This run uses the IHP SG13G2 PDK with a modified .lib file. The gates' delay, capacitance and power values were changed, so the results differ from those of the original IHP SG13G2. The other PDK files (.lef, .gds, wire RC) are unchanged.

`config.mk`:
```
export PLATFORM = ihp-sg13g2
export DESIGN_NAME = osd_num_writer_seq
export DESIGN_NICKNAME = d
export VERILOG_FILES = /design/src/rtl/osd_num_writer_seq.sv
export SDC_FILE = /design/constraint.sdc
export NUM_CORES = 1
export LEC_CHECK = 0
export BUFFER_PORTS_ARGS = -buffer_cell sg13g2_buf_2
export CORE_ASPECT_RATIO = 0.7
export CORE_MARGIN = 17
export CORE_UTILIZATION = 60
export DETAILED_ROUTE_END_ITERATION = 12
export LIB_FILES = /design/modified/sg13g2_stdcell_typ_1p20V_25C.lib
export PLACE_DENSITY_LB_ADDON = 0.15
export RECOVER_POWER = 50
export SLEW_MARGIN = 20
export SYNTH_ARGS = -nofsm -noshare
export SYNTH_HDL_FRONTEND = slang
export SYNTH_SLANG_ARGS = --single-unit
```
`constraint.sdc`:
```
create_clock -name clk -period 7.4 [get_ports clk]
set_input_delay 0.37 -clock clk [delete_from_list [all_inputs] [get_ports clk]]
set_output_delay 0.37 -clock clk [all_outputs]
set_load 0.05 [all_outputs]
```
`src/rtl/osd_num_writer_seq.sv`:
```
// rtl/osd_num_writer_seq.sv - formats a binary value as dec/hex/bin/oct text and streams it to a character sink
module osd_num_writer_seq #(
  parameter int WIDTH      = 32,
  parameter int MAX_DIGITS = WIDTH
) (
  input  logic             clk,
  input  logic             rst,
  input  logic             start,
  input  logic [1:0]       radix,
  input  logic             is_signed,
  input  logic             upper,
  input  logic             left_align,
  input  logic             zero_pad,
  input  logic [7:0]       min_width,
  input  logic [15:0]      base_addr,
  input  logic [WIDTH-1:0] value,
  input  logic             char_ready,
  output logic             busy,
  output logic             done,
  output logic             char_we,
  output logic [15:0]      char_addr,
  output logic [7:0]       char_data
);
  localparam int MW = WIDTH + 1;
  localparam int XW = MW + 4;
  localparam int IW = (MAX_DIGITS > 1) ? $clog2(MAX_DIGITS) : 1;

  typedef enum logic [1:0] {S_IDLE, S_EXTRACT, S_EMIT, S_DONE} state_t;
  state_t state;

  logic [1:0]    radix_q;
  logic          upper_q, left_q, zpad_q, neg_q;
  logic [7:0]    min_w_q;
  logic [15:0]   base_q;
  logic [MW-1:0] mag;
  logic [3:0]    dig_buf [MAX_DIGITS];
  logic [8:0]    cnt, k;

  // magnitude widened so narrow WIDTH still has room for a hex nibble and the constant 10
  logic [XW-1:0] magx;
  logic [3:0]    cur_dig;
  logic [MW-1:0] quo;

  always_comb begin
    magx    = {4'b0000, mag};
    cur_dig = 4'd0;
    quo     = '0;
    case (radix_q)
      2'b00: begin
        cur_dig = 4'(magx % XW'(10));
        quo     = MW'(magx / XW'(10));
      end
      2'b01: begin
        cur_dig = magx[3:0];
        quo     = MW'(magx >> 4);
      end
      2'b10: begin
        cur_dig = {3'b000, magx[0]};
        quo     = MW'(magx >> 1);
      end
      default: begin
        cur_dig = {1'b0, magx[2:0]};
        quo     = MW'(magx >> 3);
      end
    endcase
  end

  // Character for field position k_s; on the last extract cycle the MSB digit is still in flight
  logic [8:0] len_s, k_s, need, fld, pad, j, pos;
  logic [7:0] ch;
  logic [3:0] d;
  logic       is_dig;

  always_comb begin
    len_s  = (state == S_EXTRACT) ? cnt + 9'd1 : cnt;
    k_s    = (state == S_EXTRACT) ? 9'd0 : k + 9'd1;
    need   = len_s + {8'd0, neg_q};
    fld    = ({1'b0, min_w_q} > need) ? {1'b0, min_w_q} : need;
    pad    = fld - need;
    ch     = 8'h20;
    is_dig = 1'b0;
    j      = 9'd0;
    if (left_q) begin
      if (neg_q && k_s == 9'd0) ch = "-";
      else if (k_s < need) begin
        is_dig = 1'b1;
        j      = k_s - {8'd0, neg_q};
      end
    end else if (zpad_q) begin
      if (neg_q && k_s == 9'd0) ch = "-";
      else if (k_s < {8'd0, neg_q} + pad) ch = "0";
      else begin
        is_dig = 1'b1;
        j      = k_s - {8'd0, neg_q} - pad;
      end
    end else begin
      if (k_s < pad) ch = " ";
      else if (neg_q && k_s == pad) ch = "-";
      else begin
        is_dig = 1'b1;
        j      = k_s - pad - {8'd0, neg_q};
      end
    end
    pos = len_s - 9'd1 - j;
    d   = 4'd0;
    if (state == S_EXTRACT && pos == cnt) d = cur_dig;
    else if (pos < 9'(MAX_DIGITS)) d = dig_buf[IW'(pos)];
    if (is_dig) ch = (d < 4'd10) ? 8'h30 + {4'd0, d} : (upper_q ? 8'h37 : 8'h57) + {4'd0, d};
  end

  always_ff @(posedge clk) begin
    if (rst) begin
      state     <= S_IDLE;
      busy      <= 1'b0;
      done      <= 1'b0;
      char_we   <= 1'b0;
      char_addr <= 16'd0;
      char_data <= 8'd0;
      radix_q   <= 2'd0;
      upper_q   <= 1'b0;
      left_q    <= 1'b0;
      zpad_q    <= 1'b0;
      neg_q     <= 1'b0;
      min_w_q   <= 8'd0;
      base_q    <= 16'd0;
      mag       <= '0;
      cnt       <= 9'd0;
      k         <= 9'd0;
      for (int i = 0; i < MAX_DIGITS; i++) dig_buf[i] <= 4'd0;
    end else begin
      done <= 1'b0;
      case (state)
        S_IDLE: begin
          if (start) begin
            radix_q <= radix;
            upper_q <= upper;
            left_q  <= left_align;
            zpad_q  <= zero_pad;
            min_w_q <= min_width;
            base_q  <= base_addr;
            neg_q   <= is_signed && radix == 2'b00 && value[WIDTH-1];
            mag     <= (is_signed && radix == 2'b00 && value[WIDTH-1]) ?
                       -{value[WIDTH-1], value} : {1'b0, value};
            cnt     <= 9'd0;
            k       <= 9'd0;
            for (int i = 0; i < MAX_DIGITS; i++) dig_buf[i] <= 4'd0;
            busy    <= 1'b1;
            state   <= S_EXTRACT;
          end
        end
        S_EXTRACT: begin
          dig_buf[IW'(cnt)] <= cur_dig;
          cnt <= cnt + 9'd1;
          mag <= quo;
          if (quo == '0) begin
            state     <= S_EMIT;
            char_we   <= 1'b1;
            char_addr <= base_q;
            char_data <= ch;
            k         <= 9'd0;
          end
        end
        S_EMIT: begin
          if (char_ready) begin
            if (k == fld - 9'd1) begin
              state   <= S_DONE;
              char_we <= 1'b0;
              busy    <= 1'b0;
              done    <= 1'b1;
            end else begin
              k         <= k + 9'd1;
              char_addr <= char_addr + 16'd1;
              char_data <= ch;
            end
          end
        end
        default: state <= S_IDLE;
      endcase
    end
  end
endmodule

```
`ihp-sg13g2_excerpts/config.mk`:
```
# From ihp-sg13g2/config.mk (excerpt)
# A value set with ?= is a default, which the design's own settings replace.
export DONT_USE_CELLS += \
sg13g2_lgcp_1 \
sg13g2_sighold \
sg13g2_slgcp_1 \
sg13g2_dfrbp_2
export IO_PLACER_V ?= Metal2
export IO_PLACER_H ?= Metal3
export MIN_ROUTING_LAYER    ?= Metal2
export MAX_ROUTING_LAYER    ?= Metal5
```
`ihp-sg13g2_excerpts/tech.lef`:
```
# From ihp-sg13g2/lef/sg13g2_tech.lef (excerpt)
LAYER Metal2
  TYPE ROUTING ;
  DIRECTION VERTICAL ;
  PITCH 0.48 ;
  WIDTH 0.20 ;
END Metal2
LAYER Metal3
  TYPE ROUTING ;
  DIRECTION HORIZONTAL ;
  PITCH 0.42 ;
  WIDTH 0.20 ;
END Metal3
LAYER Metal4
  TYPE ROUTING ;
  DIRECTION VERTICAL ;
  PITCH 0.48 ;
  WIDTH 0.20 ;
END Metal4
LAYER Metal5
  TYPE ROUTING ;
  DIRECTION HORIZONTAL ;
  PITCH 0.42 ;
  WIDTH 0.20 ;
END Metal5
# From ihp-sg13g2/lef/sg13g2_stdcell.lef (excerpt)
SITE CoreSite
  CLASS CORE ;
  SIZE 0.48 BY 3.78 ;
END CoreSite
```
`ihp-sg13g2_excerpts/setRC.tcl`:
```
# From ihp-sg13g2/setRC.tcl (excerpt)
# kohm/um and pF/um, for estimates until the routed wires are extracted.
set_layer_rc -layer Metal2 -resistance 2.53519E-03 -capacitance 1.69121E-04
set_layer_rc -layer Metal3 -resistance 1.54329E-03 -capacitance 1.82832E-04
set_layer_rc -layer Metal4 -resistance 6.31424E-04 -capacitance 1.66454E-04
set_layer_rc -layer Metal5 -resistance 6.84051E-04 -capacitance 8.57431E-05
set_wire_rc -signal -resistance 2.07259E-03 -capacitance 1.73072E-04
set_wire_rc -clock -resistance 2.48603E-03 -capacitance 1.44812E-04
```
`ihp-sg13g2_excerpts/modified/cells.lib`:
```
/* Modified .lib (not the original IHP SG13G2 values) */
/* Excerpt of the modified library that the flow read. It holds, for a selection of cell families,
   the type with the most total area after synthesis of run 1. Some cells of the worst setup path
   after layout of run 1 are included. Delay tables are given for some arcs of that path, cut to the
   rows and columns near its slews and loads. Of an arc's conditions, only those that set its delay
   on the path are kept. The other tables are samples, cut to their first index points. Everything
   else is left out. */
/* /design/modified/sg13g2_stdcell_typ_1p20V_25C.lib (modified) */
library (sg13g2_stdcell_typ_1p20V_25C) {
  delay_model : table_lookup;
  capacitive_load_unit (1,pf);
  leakage_power_unit : "1pW";
  time_unit : "1ns";
  voltage_unit : "1V";
  nom_voltage : 1.2;
  power_lut_template (POWER_7x7ds1) {
    variable_1 : input_transition_time;
    variable_2 : total_output_net_capacitance;
  }
  lu_table_template (TIMING_DELAY_7x7ds1) {
    variable_1 : input_net_transition;
    variable_2 : total_output_net_capacitance;
  }
  power_lut_template (passive_POWER_7x1ds1) {
    variable_1 : input_transition_time;
  }
  cell (sg13g2_a21oi_1) {
    area : 9.072;
    cell_leakage_power : 243.836;
    pin (Y) {
      direction : "output";
      function : "!((A1*A2)+B1)";
      max_capacitance : 0.3;
    }
    pin (A1) {
      direction : "input";
      capacitance : 0.00412907;
      rise_capacitance : 0.00409071;
      fall_capacitance : 0.00416743;
    }
    pin (A2) {
      direction : "input";
      capacitance : 0.0041778;
      rise_capacitance : 0.00424127;
      fall_capacitance : 0.00411433;
    }
    pin (B1) {
      direction : "input";
      capacitance : 0.00394326;
      rise_capacitance : 0.00403986;
      fall_capacitance : 0.00384667;
    }
  }
  cell (sg13g2_a22oi_1) {
    area : 10.8486;
    pin (Y) {
      direction : "output";
      function : "!((A1*A2)+(B1*B2))";
      max_capacitance : 0.3;
      timing () {
        related_pin : "B1";
        timing_sense : negative_unate;
        timing_type : combinational;
        when : "(A1 * !A2)";
        cell_rise (TIMING_DELAY_7x7ds1) {
          index_1 ("0.0186, 0.0966");
          index_2 ("0.001, 0.0234");
          values ( \
            "0.0342073, 0.113571", \
            "0.0525562, 0.135136" \
          );
        }
      }
    }
    pin (A1) {
      direction : "input";
      capacitance : 0.00425195;
      rise_capacitance : 0.00422038;
      fall_capacitance : 0.00428351;
    }
    pin (A2) {
      direction : "input";
      capacitance : 0.0042411;
      rise_capacitance : 0.00431147;
      fall_capacitance : 0.00417073;
    }
    pin (B1) {
      direction : "input";
      capacitance : 0.00416188;
      rise_capacitance : 0.00434982;
      fall_capacitance : 0.00397396;
    }
    pin (B2) {
      direction : "input";
      capacitance : 0.00413108;
      rise_capacitance : 0.00421794;
      fall_capacitance : 0.00404424;
    }
  }
  cell (sg13g2_and2_1) {
    area : 9.072;
    cell_leakage_power : 170.636;
    pin (X) {
      direction : "output";
      function : "(A*B)";
      max_capacitance : 0.3;
      timing () {
        related_pin : "A";
        timing_sense : positive_unate;
        timing_type : combinational;
        cell_rise (TIMING_DELAY_7x7ds1) {
          index_1 ("0.0966, 0.174, 0.3294");
          index_2 ("0.001, 0.0234");
          values ( \
            "0.0935628, 0.159833", \
            "0.11363, 0.180685", \
            "0.141993, 0.211819" \
          );
        }
      }
    }
    pin (A) {
      direction : "input";
      capacitance : 0.00264426;
      rise_capacitance : 0.00264614;
      fall_capacitance : 0.00264237;
    }
    pin (B) {
      direction : "input";
      capacitance : 0.00263756;
      rise_capacitance : 0.00269308;
      fall_capacitance : 0.00258205;
    }
  }
  cell (sg13g2_buf_1) {
    area : 7.2576;
    cell_leakage_power : 164.372;
    pin (X) {
      direction : "output";
      function : "A";
      max_capacitance : 0.3;
      timing () {
        related_pin : "A";
        timing_sense : positive_unate;
        timing_type : combinational;
        cell_rise (TIMING_DELAY_7x7ds1) {
          index_1 ("0.0186, 0.0966, 0.174, 0.3294");
          index_2 ("0.0234, 0.039, 0.0648");
          values ( \
            "0.113009, 0.155713, 0.226203", \
            "0.146243, 0.189017, 0.259396", \
            "0.167363, 0.210056, 0.280553", \
            "0.19865, 0.241262, 0.311441" \
          );
        }
      }
    }
    pin (A) {
      direction : "input";
      capacitance : 0.00296504;
      rise_capacitance : 0.00300348;
      fall_capacitance : 0.00292661;
    }
  }
  cell (sg13g2_dfrbpq_1) {
    area : 48.9888;
    cell_leakage_power : 658.566;
    pin (Q) {
      direction : "output";
      function : "IQ";
      max_capacitance : 0.3;
      timing () {
        related_pin : "CLK";
        timing_sense : non_unate;
        timing_type : rising_edge;
        cell_rise (TIMING_DELAY_7x7ds1) {
          index_1 ("0.0186, 0.0966");
          index_2 ("0.0234, 0.039, 0.0648");
          values ( \
            "0.206047, 0.246331, 0.31317", \
            "0.241523, 0.281915, 0.348421" \
          );
        }
      }
    }
    pin (CLK) {
      direction : "input";
      capacitance : 0.00415452;
      rise_capacitance : 0.00445403;
      fall_capacitance : 0.0038051;
      internal_power () {
        rise_power (passive_POWER_7x1ds1) {
          index_1 ("0.0186, 0.0966, 0.174");
          values ( \
            "0.0149132, 0.0143917, 0.0144273" \
          );
        }
      }
    }
    pin (D) {
      direction : "input";
      capacitance : 0.00212943;
      rise_capacitance : 0.00211429;
      fall_capacitance : 0.00214458;
    }
    pin (RESET_B) {
      direction : "input";
      capacitance : 0.00762999;
      rise_capacitance : 0.00764488;
      fall_capacitance : 0.00761757;
    }
    ff (IQ,IQN) {
      clear : "RESET_B'";
      clocked_on : "CLK";
      next_state : "D";
    }
  }
  cell (sg13g2_inv_1) {
    area : 5.4432;
    cell_leakage_power : 120.336;
    pin (Y) {
      direction : "output";
      function : "!(A)";
      max_capacitance : 0.3;
      timing () {
        related_pin : "A";
        timing_sense : negative_unate;
        timing_type : combinational;
        cell_rise (TIMING_DELAY_7x7ds1) {
          index_1 ("0.0186, 0.0966");
          index_2 ("0.001, 0.0234");
          values ( \
            "0.0115162, 0.0475423", \
            "0.0223067, 0.0713322" \
          );
        }
      }
    }
    pin (A) {
      direction : "input";
      capacitance : 0.00283878;
      rise_capacitance : 0.00289001;
      fall_capacitance : 0.00278755;
    }
  }
  cell (sg13g2_mux2_1) {
    area : 18.144;
    pin (X) {
      direction : "output";
      function : "(!S*A0)+(S*A1)";
      max_capacitance : 0.3;
      timing () {
        related_pin : "S";
        timing_sense : negative_unate;
        timing_type : combinational;
        when : "(A0 * !A1)";
        cell_fall (TIMING_DELAY_7x7ds1) {
          index_1 ("0.0186, 0.0966");
          index_2 ("0.001, 0.0234");
          values ( \
            "0.0887085, 0.130998", \
            "0.110075, 0.152318" \
          );
        }
      }
    }
    pin (A0) {
      direction : "input";
      capacitance : 0.0040596;
      rise_capacitance : 0.00412159;
      fall_capacitance : 0.0039976;
    }
    pin (A1) {
      direction : "input";
      capacitance : 0.00421153;
      rise_capacitance : 0.00427327;
      fall_capacitance : 0.00414979;
    }
    pin (S) {
      direction : "input";
      capacitance : 0.00737345;
      rise_capacitance : 0.00744102;
      fall_capacitance : 0.00730588;
    }
  }
  cell (sg13g2_mux4_1) {
    area : 38.1024;
    cell_leakage_power : 530.072;
    pin (X) {
      direction : "output";
      function : "(A0*(!S0*!S1))+(A1*(S0*!S1))+(A2*(!S0*S1))+(A3*(S0*S1))";
      max_capacitance : 0.3;
    }
    pin (A0) {
      direction : "input";
      capacitance : 0.0040623;
      rise_capacitance : 0.00412578;
      fall_capacitance : 0.00399882;
    }
    pin (A1) {
      direction : "input";
      capacitance : 0.00402922;
      rise_capacitance : 0.0040888;
      fall_capacitance : 0.00396965;
    }
    pin (A2) {
      direction : "input";
      capacitance : 0.00406033;
      rise_capacitance : 0.00412129;
      fall_capacitance : 0.00399938;
    }
    pin (A3) {
      direction : "input";
      capacitance : 0.0041505;
      rise_capacitance : 0.00420975;
      fall_capacitance : 0.00409124;
    }
    pin (S0) {
      direction : "input";
      capacitance : 0.0120432;
      rise_capacitance : 0.0143528;
      fall_capacitance : 0.00973367;
    }
    pin (S1) {
      direction : "input";
      capacitance : 0.00732635;
      rise_capacitance : 0.00740702;
      fall_capacitance : 0.00724569;
    }
  }
  cell (sg13g2_nand2_1) {
    area : 7.2576;
    cell_leakage_power : 148.679;
    pin (Y) {
      direction : "output";
      function : "!(A*B)";
      max_capacitance : 0.3;
      timing () {
        related_pin : "A";
        timing_sense : negative_unate;
        timing_type : combinational;
        cell_rise (TIMING_DELAY_7x7ds1) {
          index_1 ("0.0186, 0.0966, 0.174");
          index_2 ("0.001, 0.0234, 0.039");
          values ( \
            "0.0199918, 0.0764371, 0.114484", \
            "0.0384609, 0.113971, 0.153376", \
            "0.0476778, 0.143711, 0.187822" \
          );
        }
      }
    }
    pin (A) {
      direction : "input";
      capacitance : 0.00354969;
      rise_capacitance : 0.003601;
      fall_capacitance : 0.00349839;
    }
    pin (B) {
      direction : "input";
      capacitance : 0.00366309;
      rise_capacitance : 0.00380812;
      fall_capacitance : 0.00351805;
    }
  }
  cell (sg13g2_nor2_1) {
    area : 7.2576;
    cell_leakage_power : 169.993;
    pin (Y) {
      direction : "output";
      function : "!(A+B)";
      max_capacitance : 0.3;
      timing () {
        related_pin : "B";
        timing_sense : negative_unate;
        timing_type : combinational;
        cell_fall (TIMING_DELAY_7x7ds1) {
          index_1 ("0.174, 0.3294");
          index_2 ("0.001, 0.0234");
          values ( \
            "0.0321807, 0.0909526", \
            "0.0406328, 0.12128" \
          );
        }
      }
      internal_power () {
        related_pin : "B";
        rise_power (POWER_7x7ds1) {
          index_1 ("0.0186, 0.0966");
          index_2 ("0.001, 0.0234, 0.039");
          values ( \
            "0.00304878, 0.00361903, 0.00362245", \
            "0.00293493, 0.00327331, 0.00332179" \
          );
        }
      }
    }
    pin (A) {
      direction : "input";
      capacitance : 0.00380085;
      rise_capacitance : 0.00376523;
      fall_capacitance : 0.00383647;
    }
    pin (B) {
      direction : "input";
      capacitance : 0.00364882;
      rise_capacitance : 0.00374096;
      fall_capacitance : 0.00355668;
    }
  }
  cell (sg13g2_o21ai_1) {
    area : 9.072;
    cell_leakage_power : 216.554;
    pin (Y) {
      direction : "output";
      function : "!((A1+A2)*B1)";
      max_capacitance : 0.3;
      timing () {
        related_pin : "A1";
        timing_sense : negative_unate;
        timing_type : combinational;
        cell_fall (TIMING_DELAY_7x7ds1) {
          index_1 ("0.174, 0.3294");
          index_2 ("0.001, 0.0234, 0.039");
          values ( \
            "0.0593248, 0.136157, 0.180875", \
            "0.0735702, 0.168002, 0.217768" \
          );
        }
      }
      internal_power () {
        related_pin : "B1";
        rise_power (POWER_7x7ds1) {
          index_1 ("0.0186, 0.0966, 0.174");
          index_2 ("0.001, 0.0234");
          values ( \
            "0.00181245, 0.00236207", \
            "0.00164831, 0.00210947", \
            "0.001807, 0.00195466" \
          );
        }
      }
    }
    pin (A1) {
      direction : "input";
      capacitance : 0.00414701;
      rise_capacitance : 0.00426094;
      fall_capacitance : 0.00403307;
    }
    pin (A2) {
      direction : "input";
      capacitance : 0.00410894;
      rise_capacitance : 0.00433887;
      fall_capacitance : 0.003879;
    }
    pin (B1) {
      direction : "input";
      capacitance : 0.00394784;
      rise_capacitance : 0.00405853;
      fall_capacitance : 0.00383716;
    }
  }
  cell (sg13g2_or2_1) {
    area : 9.072;
    cell_leakage_power : 194.173;
    pin (X) {
      direction : "output";
      function : "(A+B)";
      max_capacitance : 0.3;
    }
    pin (A) {
      direction : "input";
      capacitance : 0.002765;
      rise_capacitance : 0.00275442;
      fall_capacitance : 0.00277557;
    }
    pin (B) {
      direction : "input";
      capacitance : 0.00257277;
      rise_capacitance : 0.00263084;
      fall_capacitance : 0.0025147;
    }
  }
  cell (sg13g2_or4_1) {
    area : 14.5152;
    pin (X) {
      direction : "output";
      function : "(A+B+C+D)";
      max_capacitance : 0.3;
      timing () {
        related_pin : "C";
        timing_sense : positive_unate;
        timing_type : combinational;
        cell_rise (TIMING_DELAY_7x7ds1) {
          index_1 ("0.0966, 0.174, 0.3294");
          index_2 ("0.001, 0.0234");
          values ( \
            "0.0637168, 0.105709", \
            "0.0799509, 0.122734", \
            "0.10332, 0.147906" \
          );
        }
      }
    }
    pin (A) {
      direction : "input";
      capacitance : 0.00289839;
      rise_capacitance : 0.00291314;
      fall_capacitance : 0.00288364;
    }
    pin (B) {
      direction : "input";
      capacitance : 0.00279681;
      rise_capacitance : 0.00283612;
      fall_capacitance : 0.00275751;
    }
    pin (C) {
      direction : "input";
      capacitance : 0.00276012;
      rise_capacitance : 0.00281721;
      fall_capacitance : 0.00270303;
    }
    pin (D) {
      direction : "input";
      capacitance : 0.00266816;
      rise_capacitance : 0.00278496;
      fall_capacitance : 0.00255137;
    }
  }
  cell (sg13g2_tiehi) {
    area : 7.2576;
    cell_leakage_power : 136.455;
    pin (L_HI) {
      direction : "output";
      function : "1";
    }
  }
  cell (sg13g2_xnor2_1) {
    area : 14.5152;
    cell_leakage_power : 225.93;
    pin (Y) {
      direction : "output";
      function : "!(A^B)";
      max_capacitance : 0.3;
      timing () {
        related_pin : "A";
        timing_sense : non_unate;
        timing_type : combinational;
        cell_fall (TIMING_DELAY_7x7ds1) {
          index_1 ("0.0966, 0.174, 0.3294");
          index_2 ("0.001, 0.0234");
          values ( \
            "0.0717555, 0.167896", \
            "0.0892259, 0.197539", \
            "0.113351, 0.246611" \
          );
        }
      }
    }
    pin (A) {
      direction : "input";
      capacitance : 0.00697102;
      rise_capacitance : 0.00701218;
      fall_capacitance : 0.00692986;
    }
    pin (B) {
      direction : "input";
      capacitance : 0.0063095;
      rise_capacitance : 0.00633592;
      fall_capacitance : 0.00628309;
    }
  }
}
```
The following results are with the modified .lib, not the original.
[Yosys cells after proc, flatten, opt, wreduce, memory -nomap -nowiden]
Memory sizes are Yosys's and may differ from the RTL's.
Index checks and enable logic that the tools add are counted.
Operators by class
  $add $sub $neg: 16
  divide/modulo/power cells: 2
  magnitude comparators: 6
  equality and inequality tests: 12
  mux-type cells: 106
  bitwise gates (word level): 34
  reduce and logical (&&, ||, !) cells: 23
Operators with widths (number)
  two-way mux 4 bit: 38
  two-way mux 9 bit: 15
  case mux 33 bit (3 select lines): 1
  two-way mux 33 bit: 2
  case mux 33 bit (2 select lines): 1
  two-way mux 8 bit: 7
  two-way mux 16 bit: 3
  divider 33 x 4 -> 37 bit (second input constant): 1
  modulo 33 x 4 -> 37 bit (second input constant): 1
  subtractor 9 bit: 4
  zero test 33 bit: 1
  negator 33 bit: 1
  bitwise OR 1 bit: 32
  case mux 16 bit (2 select lines): 1
  == test 9 bit: 3
  < comparator 9 bit: 3
  case mux 9 bit (3 select lines): 1
  two-way mux 1 bit: 23
  adder 9 x 1 -> 9 bit (second input constant): 2
  case mux 9 bit (2 select lines): 1
  subtractor 9 x 1 -> 9 bit: 2
  subtractor 9 x 1 -> 9 bit (second input constant): 2
  adder 16 x 1 -> 16 bit (second input constant): 1
  case mux 8 bit (2 select lines): 1
  other kinds (28): 52
Word-level totals
  register bits after elaboration: 110
  bits in writable memories: 128
  logic and storage cells: 216
  memories kept: 1
Memory list
  dig_buf: words 32, bits a word 4, read ports 1, clocked after Yosys merged registers in 0, wr ports 32, RTL line 36  | logic [3:0] dig_buf [MAX_DIGITS];

[Depth between registers and ports, before layout]
Gate-level depths: netlist of run 1.
  depth after elaboration: 22
  gate-level depth with buffers: 64
  mapped depth without buffers: 36

[Worst setup path after synthesis of run 1]
No wires, ideal clock.
  path type: reg2reg
  start: register mag[28]
  end: register char_addr[4]
  setup time: 113 ps
  data arrival time: 5737 ps
  required time: 7287 ps
  path slack: 1550 ps
  stages on the path, launching flop included: 62
  path buffers: 25
  cells stage by stage: dfrbpq_1 -> buf_16 -> xnor2_1 -> and2_1 -> a22oi_1 -> buf_4 -> o21ai_1 -> buf_8 -> buf_8 -> a21o_1 -> nand4_1 -> a22oi_1 -> buf_4 -> and2_1 -> buf_8 -> mux2_1 -> buf_2 -> o21ai_1 -> (+26 left out) -> buf_4 -> and2_1 -> buf_4 -> a221oi_1 -> buf_4 -> mux2_2 -> buf_8 -> a21o_1 -> buf_4 -> a21oi_1 -> mux4_1 -> nand4_1 -> buf_4 -> and2_2 -> buf_16 -> buf_16 -> or2_1 -> a21oi_1
Between the ends
  cells in the longest elaborated chain, start to end: 5
RTL lines
  start, declared: RTL line 35  | logic [MW-1:0] mag;
  start signal, assigned: RTL line 142  | mag <= (is_signed && radix == 2'b00 && value[WIDTH-1]) ?
  start signal, assigned: RTL line 154  | mag <= quo;
  divider 33 x 4 -> 37 bit: RTL line 51  | quo = MW'(magx / XW'(10));
  case mux 33 bit (3 select lines) *: RTL line 48  | case (radix_q)
  zero test 33 bit *: RTL line 155  | if (quo == '0) begin
  != test 2 x 1 -> 1 bit (no line) *
  AND reduction 4 bit (no line) *
  end signal, assigned: RTL line 158  | char_addr <= base_q;
  end signal, assigned: RTL line 172  | char_addr <= char_addr + 16'd1;
  end, declared: RTL line 21  | output logic [15:0] char_addr,
Every way passes the cells marked *; elsewhere a longest branch is shown, timed or not.
A chain may end at the register's enable or synchronous reset.

[The excerpt's cells in the synthesized netlist of run 1]
Cells by type
  dfrbpq_1: number 236, area 11561.4 sq um
  o21ai_1: number 350, area 3175.2 sq um
  nor2_1: number 318, area 2307.9 sq um
  a21oi_1: number 251, area 2277.1 sq um
  mux4_1: number 56, area 2133.7 sq um
  nand2_1: number 279, area 2024.9 sq um
  buf_1: number 271, area 1966.8 sq um
  xnor2_1: number 72, area 1045.1 sq um
  mux2_1: number 36, area 653.2 sq um
  a22oi_1: number 60, area 650.9 sq um
  and2_1: number 65, area 589.7 sq um
  inv_1: number 77, area 419.1 sq um
  or2_1: number 45, area 408.2 sq um
  or4_1: number 11, area 159.7 sq um
  tiehi: number 1, area 7.3 sq um
  types not in the excerpt (30): number 808, area 9434.9 sq um
  total: number 2936, area 38815.0 sq um

[Cell delays on the worst setup path of the routed design of run 1]
Loads are pin plus wire capacitance. Wire resistance can move a delay away from a plain table lookup.
Launch
  path type: reg2reg
  clock arrival at the launching flip-flop: 0.2814 ns
Arc by arc
  dfrbpq_1: arc CLK to Q, edge in and out rise to rise, input wire delay 0.0000 ns, input transition 0.0269 ns, fanout 5, output load 0.0405 pF, cell delay 0.2532 ns
  buf_1: arc A to X, edge in and out rise to rise, input wire delay 0.0014 ns, input transition 0.1574 ns, fanout 8, output load 0.0399 pF, cell delay 0.2077 ns
  nor2b_1: arc B_N to Y, edge in and out rise to rise, input wire delay 0.0006 ns, input transition 0.1647 ns, fanout 5, output load 0.0431 pF, cell delay 0.2175 ns
  xnor2_1: arc B to Y, edge in and out rise to rise, input wire delay 0.0013 ns, input transition 0.2158 ns, fanout 2, output load 0.0113 pF, cell delay 0.1640 ns
  a221oi_1: arc B1 to Y, edge in and out rise to fall, input wire delay 0.0000 ns, input transition 0.1348 ns, fanout 2, output load 0.0127 pF, cell delay 0.0879 ns
  a22oi_1: arc A1 to Y, edge in and out fall to rise, input wire delay 0.0002 ns, input transition 0.0857 ns, fanout 3, output load 0.0115 pF, cell delay 0.0852 ns
  buf_1: arc A to X, edge in and out rise to rise, input wire delay 0.0001 ns, input transition 0.0792 ns, fanout 8, output load 0.0433 pF, cell delay 0.1930 ns
  and2_1: arc A to X, edge in and out rise to rise, input wire delay 0.0007 ns, input transition 0.1778 ns, fanout 2, output load 0.0116 pF, cell delay 0.1460 ns
  a221oi_1: arc B1 to Y, edge in and out rise to fall, input wire delay 0.0001 ns, input transition 0.0586 ns, fanout 4, output load 0.0185 pF, cell delay 0.0841 ns
  a22oi_1: arc B2 to Y, edge in and out fall to rise, input wire delay 0.0002 ns, input transition 0.0934 ns, fanout 8, output load 0.0376 pF, cell delay 0.1784 ns
  buf_1: arc A to X, edge in and out rise to rise, input wire delay 0.0005 ns, input transition 0.2042 ns, fanout 8, output load 0.0351 pF, cell delay 0.2053 ns
  or4_1: arc C to X, edge in and out rise to rise, input wire delay 0.0002 ns, input transition 0.1462 ns, fanout 2, output load 0.0190 pF, cell delay 0.1080 ns
  (+24 left out)
  buf_4: arc A to X, edge in and out rise to rise, input wire delay 0.0000 ns, input transition 0.0446 ns, fanout 5, output load 0.0347 pF, cell delay 0.1099 ns
  mux2_1: arc S to X, edge in and out rise to fall, input wire delay 0.0005 ns, input transition 0.0492 ns, fanout 3, output load 0.0178 pF, cell delay 0.1287 ns
  a22oi_1: arc B1 to Y, edge in and out fall to rise, input wire delay 0.0001 ns, input transition 0.0505 ns, fanout 5, output load 0.0225 pF, cell delay 0.1191 ns
  buf_1: arc A to X, edge in and out rise to rise, input wire delay 0.0003 ns, input transition 0.1314 ns, fanout 8, output load 0.0495 pF, cell delay 0.2262 ns
  nor2_1: arc B to Y, edge in and out rise to fall, input wire delay 0.0014 ns, input transition 0.2021 ns, fanout 2, output load 0.0112 pF, cell delay 0.0623 ns
  a21o_1: arc B1 to X, edge in and out fall to fall, input wire delay 0.0001 ns, input transition 0.0446 ns, fanout 1, output load 0.0057 pF, cell delay 0.0687 ns
  a221oi_1: arc A2 to Y, edge in and out fall to rise, input wire delay 0.0000 ns, input transition 0.0211 ns, fanout 6, output load 0.0358 pF, cell delay 0.2568 ns
  xnor2_1: arc A to Y, edge in and out rise to fall, input wire delay 0.0003 ns, input transition 0.2968 ns, fanout 2, output load 0.0126 pF, cell delay 0.1742 ns
  a221oi_1: arc A1 to Y, edge in and out fall to rise, input wire delay 0.0002 ns, input transition 0.1110 ns, fanout 3, output load 0.0185 pF, cell delay 0.1785 ns
  buf_2: arc A to X, edge in and out rise to rise, input wire delay 0.0002 ns, input transition 0.1720 ns, fanout 8, output load 0.0683 pF, cell delay 0.2132 ns
  buf_1: arc A to X, edge in and out rise to rise, input wire delay 0.0042 ns, input transition 0.1429 ns, fanout 8, output load 0.0490 pF, cell delay 0.2286 ns
  o21ai_1: arc A1 to Y, edge in and out rise to fall, input wire delay 0.0006 ns, input transition 0.2005 ns, fanout 1, output load 0.0068 pF, cell delay 0.0825 ns
At the end point
  data arrival time: 7.2213 ns
  required time: 7.5634 ns
  path slack: 0.3422 ns

The following results are with the modified .lib, not the original.
==> metrics.csv, run 1 <==
metric,value,unit
nature of the critical path startpoint,register,
number of antenna violations at the first check in global routing,0,
count of H-tree levels built during CTS,3,
buffers added on ports,91,
Comb power frac,0.634,
via count of the first global-routing pass,21510,
switching part of the total,0.402,
wire length of the first global-routing pass,138,mm
highest cell delay on the worst timing path,0.26,ns
Cell Pwr Density,268,nW/um2
power share of the sequential group,0.223,
clk slew on worst S/H paths,0.03,ns
detailed-route via count,21987,
maximum frequency from static timing analysis,142,MHz
total number of placement rows,55,
total congestion overflow,0,
DRT Wirelength,88.2,mm
largest area contributor in the netlist,sg13g2_dfrbpq_1,
Clock power frac,0.143,
skew final,0.0119,ns
pre-CTS WS,0.119,ns
netlist area before placement,38800,um2
Final Critical Period,7.06,ns
number of placed I/O pins,93,
CTS tree,built,
Post-synth top cells,"350 x sg13g2_o21ai_1, 318 x sg13g2_nor2_1, 279 x sg13g2_nand2_1",
"Warnings, synthesis",1,
final worst-path cycle share,0.954,
insertion delay of the later-clocked pin in the worst-skew pair,0.29,ns
post-synthesis cell count,2936,
half-perimeter wire length of the detailed placement result,69.7,mm
kind of path behind the tightest hold check,input port to register,
max-fanout violation count,0,
routability-driven placement congestion ratio,0.546,
starting DRC count in detailed routing,1729,
number of placed instances with taps included,3133,
internal power component,6.65,mW
floorplan die area,83400,um2
flip-flop and latch count after synthesis,236,
Crit-path slowest cell,sg13g2_a221oi_1,
most used standard cell by instance count after synthesis,sg13g2_o21ai_1,
sequential element share of the synthesized area,0.298,
fraction of final layout cells sized beyond drive strength 1,0.0459,
Setup Viol. Count Final,0,
area growth from synthesis to layout,7.04,%
cts hold-fix bufs,0,
leakage power figure,3270,nW
per-instance average area after synthesis,13.2,um2
number of different library cells in the post-synthesis netlist,45,
antenna-violating nets left,0,
drt wl/cell,27.6,um
placeable core region,63100,um2
count of antenna diodes in the layout,0,
number of buffers created by CTS,39,
cell types with the largest area share after synthesis,"sg13g2_dfrbpq_1 30%, sg13g2_o21ai_1 8.2%, sg13g2_nor2_1 5.9%, sg13g2_a21oi_1 5.9%, sg13g2_mux4_1 5.5%",
all-layer global routing usage,0.134,
y dimension of the die,247,um
CP Max Fanout,8,
CTS root buffer,sg13g2_buf_16,
"count of placed standard cells in the final layout, fillers left out",3201,
cell with the most instances on the worst path,sg13g2_buf_1,
buffer levels on the longest clock path,3,
remaining max-slew budget at the tightest pin,0.559,
# clock sinks,236,
initial standard-cell utilization of the core,0.615,
Critical Path AT,7.22,ns
Peak supply drop,17600,uV
floorplan die width,338,um
count of nets after finishing,3266,
final count of hold timing violations,0,
max-slew violation count,0,
routed via count divided by cell count,6.87,
data required time of the worst path,7.56,ns
run status,"complete, no violations",
largest net degree at the start of global routing,9,
share of Yosys cell area claimed by the top area cell type,0.298,
MaxCap Viol Count,0,
top flip-flop cell by instance count after synthesis,sg13g2_dfrbpq_1,
transition time of the tightest slew-check pin,1.11,ns
CP bufs+invs,13,
crit path capture type,register,
type of the worst setup path,register to register,
post-layout worst setup margin,0.342,ns
DRC violation count after routing,0,
switching power of the nets,4.48,mW
top cell family by delay on the critical path,buffers and inverters,
total iterations of the first detailed-routing run,6,
number of well-tap cells placed,0,
cell families after synthesis:
family	synth area share
compound gates	0.210
xor+xnor	0.0389
buf+inv	0.106
flops	0.298
mux	0.0723
other cells	0.000374
simple gates	0.275
cells in the final DEF (no fill, tap or decap), types with 56 or more instances in the layout:
master             n
sg13g2_dfrbpq_1  236
sg13g2_mux4_1     56
sg13g2_inv_1      77
sg13g2_nand3_1   208
sg13g2_o21ai_1   350
sg13g2_a22oi_1    60
sg13g2_nand2_1   277
sg13g2_buf_1     290
sg13g2_a221oi_1   93
sg13g2_and2_1     63
sg13g2_nor3_1     70
sg13g2_buf_2      72
sg13g2_xnor2_1    72
sg13g2_a21oi_1   251
sg13g2_tiehi     236
sg13g2_nor2_1    319
power groups by stage:
stage | Sequential, mW | Combinational (mW) | Clock, mW
2_1_floorplan | 2.46 | 6.42 | 0
3_3_place_gp | 2.50 | 6.51 | 0
5_1_grt | 2.48 | 7.46 | 1.65
4_1_cts | 2.48 | 6.70 | 1.60
6_report | 2.48 | 7.06 | 1.60
3_5_place_dp | 2.50 | 6.67 | 0
final cells by class:
class                           instances  area, um2
Clock buffer                           41       1860
Fill cell                            3227      21500
Timing Repair Buffer                  365       2800
Inverter                               79        434
Tie cell                              237       1720
Sequential cell                       236      11600
Multi-Input combinational cell       2242      23200
Clock inverter                          1       18.1
worst min-delay path, cell delays in order:
cell            delay (ns)
sg13g2_buf_2          0.06
sg13g2_nand2_1        0.03
sg13g2_a21oi_1        0.03
per-layer routing:
metal / vias to the layer above / part of all wire / GRT usage / wire (um)
Metal3: 974 / 0.50 / 0.247 / 44200
Metal2: 10157 / 0.44 / 0.287 / 39100
Metal1: 10801 / - / - / -
Metal4: 55 / 0.050 / 0.00307 / 4440
Metal5: - / 0.0052 / 0.000494 / 457
flip-flops by register name, summed over array words and instances, names as in the netlist:
name,flops
left_q,1
char_we,1
k,9
char_data,7
done,1
cnt,9
zpad_q,1
dig_buf,128
base_q,16
state,2
neg_q,1
busy,1
radix_q,2
mag,32
char_addr,16
min_w_q,8
upper_q,1
through the flow:
stage	hold WS [ns]	power (mW)	util	cell area, um2	setup TNS, ns
2_1_floorplan	0.230	8.88	-	40500	0
3_3_place_gp	0.240	9.00	0.626	39500	0
3_5_place_dp	0.249	9.17	0.626	39500	0
4_1_cts	0.186	10.8	0.656	41400	0
5_1_grt	0.184	11.6	0.659	41500	-0.000331
6_report	0.233	11.1	0.659	41500	0
path summary, 6_finish.rpt:
path,start,to,slack (ns),cells after the start
min,min_width[4],min_w_q[4],0.23,3
max reg2reg,mag[30],dig_buf[7][2],0.34,47
max,mag[30],dig_buf[7][2],0.34,47
min reg2reg,mag[5],mag[5],0.26,2
what timing repair did:
item | in CTS | in global routing
setup buffers | 0 | 26
resized for setup | 0 | 9
endpoints found under the setup margin | 0 | 124
Power figures use the tool's default switching activity.
==> inputs of run 2 (changes only) <==
--- a/config.mk
+++ b/config.mk
@@ -6,9 +6,11 @@
 export NUM_CORES = 1
 export LEC_CHECK = 0
 export BUFFER_PORTS_ARGS = -buffer_cell sg13g2_buf_2
+export CELL_PAD_IN_SITES_DETAIL_PLACEMENT = 0
+export CELL_PAD_IN_SITES_GLOBAL_PLACEMENT = 1
 export CORE_ASPECT_RATIO = 0.7
 export CORE_MARGIN = 17
-export CORE_UTILIZATION = 60
+export CORE_UTILIZATION = 30
 export DETAILED_ROUTE_END_ITERATION = 12
 export LIB_FILES = /design/modified/sg13g2_stdcell_typ_1p20V_25C.lib
 export PLACE_DENSITY_LB_ADDON = 0.15
The following results are with the modified .lib, not the original.
==> metrics.csv, run 2 (synthesis gave the netlist of run 1 again) <==
metric,value,unit
register with the highest flop count,dig_buf,
post-layout worst setup margin,0.429,ns
"count of placed standard cells in the final layout, fillers left out",3205,
total number of placement rows,79,
DRT Wirelength,101,mm
half-perimeter wire length of the detailed placement result,80.7,mm
total congestion overflow,0,
Crit-path slowest cell,sg13g2_a221oi_1,
starting DRC count in detailed routing,1259,
Setup Viol. Count Final,0,
FF-to-FF Start,mag[29],
power share of the sequential group,0.220,
CTS tree,built,
all-layer global routing usage,0.0820,
wl on Metal2,44.8,mm
Peak supply drop,36600,uV
number of placed instances with taps included,3139,
kind of path behind the tightest hold check,input port to register,
number of antenna violations at the first check in global routing,0,
register cell area after layout,11600,um2
count of antenna diodes in the layout,0,
biggest registers after layout,"dig_buf (128), mag (32)",
wire length of the first global-routing pass,151,mm
routability-driven placement congestion ratio,0.478,
clk slew on worst S/H paths,0.03,ns
antenna-violating nets left,0,
finished layout cell area,41600,um2
Critical Path AT,7.15,ns
Power Total,11.3,mW
Clock power frac,0.144,
cell with the most instances on the worst path,sg13g2_buf_1,
buffers added on ports,91,
most common library cell in the layout ignoring fill and taps,sg13g2_o21ai_1,
highest cell delay on the worst timing path,0.27,ns
floorplan die area,155000,um2
Final Critical Period,6.97,ns
detailed-route via count,20996,
"commonest cells after routing, fill and taps aside","350 x sg13g2_o21ai_1, 318 x sg13g2_nor2_1, 294 x sg13g2_buf_1, 278 x sg13g2_nand2_1, 250 x sg13g2_a21oi_1",
insertion delay of the later-clocked pin in the worst-skew pair,0.30,ns
type of the worst setup path,register to register,
CTS root buffer,sg13g2_buf_16,
pre-CTS WS,0.131,ns
MaxCap Viol Count,0,
run status,"complete, no violations",
"flip-flop count of the largest register, all copies and words added",128,
launch point of the critical path,mag[29],
nature of the critical path startpoint,register,
fraction of final layout cells sized beyond drive strength 1,0.0459,
remaining max-slew budget at the tightest pin,0.572,
initial standard-cell utilization of the core,0.303,
total iterations of the first detailed-routing run,7,
placeable core region,128000,um2
maximum frequency from static timing analysis,143,MHz
y dimension of the die,335,um
Comb power frac,0.636,
area of the multi-input gates,23100,um2
drt wl/cell,31.4,um
final worst-path cycle share,0.942,
max-fanout violation count,0,
DRC violation count after routing,0,
CP Max Fanout,8,
leakage power figure,12700,nW
routed wl Metal4,2.05,mm
Cell Pwr Density,272,nW/um2
floorplan die width,464,um
routed via count divided by cell count,6.55,
area growth from synthesis to layout,7.12,%
transition time of the tightest slew-check pin,1.07,ns
via count of the first global-routing pass,21482,
buffer levels on the longest clock path,3,
Detail Route Metal3 WL,53.3,mm
number of well-tap cells placed,0,
max-slew violation count,0,
final cell utilization of the core,0.324,
Worst Min Path Start,min_width[5],
largest net degree at the start of global routing,9,
number of placed I/O pins,93,
switching power of the nets,4.56,mW
skew final,0.0121,ns
count of H-tree levels built during CTS,3,
internal power component,6.71,mW
switching part of the total,0.404,
number of buffers created by CTS,39,
count of nets after finishing,3270,
crit path capture type,register,
total cell area at the placement stage,39600,um2
# clock sinks,236,
final count of hold timing violations,0,
data required time of the worst path,7.58,ns
layout filler cell count,8678,
## run 2: stage by stage
| stage | TNS [ns] | hold WS [ns] |
|---|---|---|
| after global placement | 0 | 0.250 |
| after global routing | -0.0879 | 0.150 |
| after CTS | 0 | 0.142 |
| final | 0 | 0.222 |
| after floorplan | 0 | 0.230 |
| after detailed placement | 0 | 0.255 |
## run 2: power groups by stage
| stage | registers [mW] | clock network [mW] | logic, mW |
|---|---|---|---|
| 2_1_floorplan | 2.46 | 0 | 6.42 |
| 3_3_place_gp | 2.50 | 0 | 6.96 |
| 3_5_place_dp | 2.50 | 0 | 6.93 |
| 4_1_cts | 2.48 | 1.64 | 6.96 |
| 5_1_grt | 2.49 | 1.69 | 7.70 |
| 6_report | 2.48 | 1.63 | 7.18 |
## run 2: cell type report
class / instances / share of cell area
timing repair buffer: 369 / 0.0683
clock inverter: 1 / 0.000436
tie: 237 / 0.0414
clock buffer: 41 / 0.0447
inverter: 79 / 0.0104
multi-input combinational: 2242 / 0.557
sequential: 236 / 0.278
## run 2: metal layers
layer / up-vias / part of all wire / global-route usage
Metal3: 438 / 0.53 / 0.160
Metal2: 9731 / 0.45 / 0.166
Metal4: 28 / 0.020 / 0.000673
Metal5: - / 0.0037 / 0.000608
Metal1: 10799 / - / -
## run 2: critical path, delay by kind of cell (launching register included)
family | cells | cell delay, ns
buffers and inverters | 10 | 1.68
muxes | 1 | 0.10
and+or+nand+nor | 15 | 1.93
AOI/OAI and AO/OA | 16 | 2.51
DFF | 1 | 0.24
xor gates and xnor gates | 2 | 0.37
## run 2: timing repair
action,CTS,global route
resized for setup,0,10
endpoints found under the setup margin,0,129
hold buffers,0,0
setup buffers,0,24
## run 2: path summary, 6_finish.rpt
path | end | depth (start not counted) | slack [ns]
setup / recovery | dig_buf[3][2] | 44 | 0.43
hold / removal | min_w_q[5] | 3 | 0.22
setup reg to reg | dig_buf[3][2] | 44 | 0.43
hold reg to reg | char_data[2] | 2 | 0.26
==> inputs of run 3 (changes only) <==
--- a/config.mk
+++ b/config.mk
@@ -15,6 +15,7 @@
 export LIB_FILES = /design/modified/sg13g2_stdcell_typ_1p20V_25C.lib
 export PLACE_DENSITY_LB_ADDON = 0.15
 export RECOVER_POWER = 50
+export REMOVE_ABC_BUFFERS = 1
 export SLEW_MARGIN = 20
 export SYNTH_ARGS = -nofsm -noshare
 export SYNTH_HDL_FRONTEND = slang
The following results are with the modified .lib, not the original.
==> metrics.csv, run 3 (synthesis gave the netlist of run 1 again) <==
metric,value,unit
kind of path behind the tightest hold check,input port to register,
most common library cell in the layout ignoring fill and taps,sg13g2_o21ai_1,
final cell utilization of the core,0.325,
nature of the critical path startpoint,register,
total iterations of the first detailed-routing run,5,
buffers added on ports,91,
Peak supply drop,8880,uV
count of nets after finishing,3285,
cts hold-fix bufs,0,
buffer levels on the longest clock path,3,
data required time of the worst path,7.57,ns
drt wl/cell,31.2,um
FF-to-FF Start,mag[31],
worst reg-to-reg path cell count,50,
initial standard-cell utilization of the core,0.303,
biggest registers after layout,"dig_buf (128), mag (32)",
Final Critical Period,6.84,ns
endpoint with the worst hold slack,min_w_q[0],
transition time of the tightest slew-check pin,1.22,ns
floorplan die area,155000,um2
starting DRC count in detailed routing,1106,
via count of the first global-routing pass,21725,
CTS root buffer,sg13g2_buf_16,
all-layer global routing usage,0.0818,
Cell Pwr Density,271,nW/um2
wl on Metal2,46.5,mm
number of placed I/O pins,93,
register cell area after layout,11600,um2
y dimension of the die,335,um
area growth from synthesis to layout,7.47,%
detailed-route via count,21177,
antenna-violating nets left,0,
register with the highest flop count,dig_buf,
remaining max-slew budget at the tightest pin,0.513,
number of buffers created by CTS,39,
Hold Path Depth,3,
largest net degree at the start of global routing,9,
run status,"complete, no violations",
crit path capture type,register,
CP Max Fanout,8,
highest cell delay on the worst timing path,0.27,ns
end of the worst register-to-register path,char_addr[6],
total congestion overflow,0,
area of the multi-input gates,23200,um2
count of H-tree levels built during CTS,3,
CTS tree,built,
fraction of final layout cells sized beyond drive strength 1,0.0469,
number of antenna violations at the first check in global routing,0,
number of well-tap cells placed,0,
clk slew on worst S/H paths,0.03,ns
routed via count divided by cell count,6.58,
leakage power figure,12600,nW
Crit-path slowest cell,sg13g2_dfrbpq_1,
worst setup slack for register-to-register paths,0.56,ns
DRC violation count after routing,0,
Critical Path AT,7.02,ns
routability-driven placement congestion ratio,0.461,
routed wl Metal4,1.64,mm
"flip-flop count of the largest register, all copies and words added",128,
maximum frequency from static timing analysis,146,MHz
"commonest cells after routing, fill and taps aside","350 x sg13g2_o21ai_1, 318 x sg13g2_nor2_1, 306 x sg13g2_buf_1, 279 x sg13g2_nand2_1, 250 x sg13g2_a21oi_1",
DRT Wirelength,100,mm
wire length of the first global-routing pass,152,mm
insertion delay of the later-clocked pin in the worst-skew pair,0.29,ns
floorplan die width,464,um
skew final,0.0122,ns
Detail Route Metal3 WL,52.2,mm
half-perimeter wire length of the detailed placement result,79.8,mm
layout filler cell count,8685,
placeable core region,128000,um2
post-route setup TNS,0,ns
final worst-path cycle share,0.925,
# clock sinks,236,
MaxCap Viol Count,0,
cell with the most instances on the worst path,sg13g2_buf_1,
total number of placement rows,79,
Worst Min Path Start,min_width[0],
count of antenna diodes in the layout,0,
Setup Viol. Count Final,0,
type of the worst setup path,register to register,
final count of hold timing violations,0,
max-fanout violation count,0,
max-slew violation count,0,
## run 3: cell count changes in the layout (fill, tap and decap cells not counted), moves of 2 or more
cell | before | now
sg13g2_buf_1 | 294 | 306
sg13g2_buf_4 | 2 | 6
sg13g2_nor2b_1 | 31 | 29
sg13g2_nor2b_2 | 0 | 2
## run 3: how the worst max path moves through the flow
stage,start,end,depth (start not counted)
finish,mag[31],char_addr[6],50
global route,mag[30],char_addr[6],51
CTS,mag[28],dig_buf[1][2],41
detailed placement,mag[31],dig_buf[2][2],42
global placement,mag[29],dig_buf[20][2],42
floorplan,mag[30],char_data[0],36
## run 3: metrics by stage
stage,hold slack (ns),power (mW),cell area [um2],cells,setup slack (ns)
after floorplan,0.225,7.67,36900,2794,0.290
after global placement,0.242,9.43,39600,3143,0.388
after detailed placement,0.245,9.42,39600,3143,0.242
after CTS,0.163,11.1,41500,3185,0.225
after global routing,0.164,11.9,41700,3220,-0.00532
final,0.225,11.3,41700,3220,0.555
## run 3: cell type report
| type | instances | area share |
|---|---|---|
| multi-input combinational | 2242 | 0.555 |
| inverter | 79 | 0.0104 |
| sequential | 236 | 0.277 |
| clock inverter | 1 | 0.000435 |
| clock buffer | 41 | 0.0446 |
| tie | 237 | 0.0412 |
| timing repair buffer | 384 | 0.0710 |
## run 3: timing repair
item	CTS	global route
setup buffers	0	35
resized for setup	0	8
endpoints found under the setup margin	0	100
## run 3: critical path: cells and delay by family (launching register included)
| family | cells | cell delay [ns] |
|---|---|---|
| compound gates | 15 | 1.74 |
| xor+xnor | 1 | 0.07 |
| buf+inv | 14 | 2.01 |
| flops | 1 | 0.27 |
| simple gates | 20 | 2.61 |
## run 3: per-layer routing
layer   share of wire  global-route usage
Metal2           0.46               0.171
Metal3           0.52               0.156
Metal4          0.016                   0
Metal5        0.00032                   0
## run 3: power by group
part | internal [mW] | switching [mW]
clock | 1.07 | 0.551
sequential | 2.43 | 0.0471
combinational | 3.18 | 4.02
total | 6.68 | 4.61
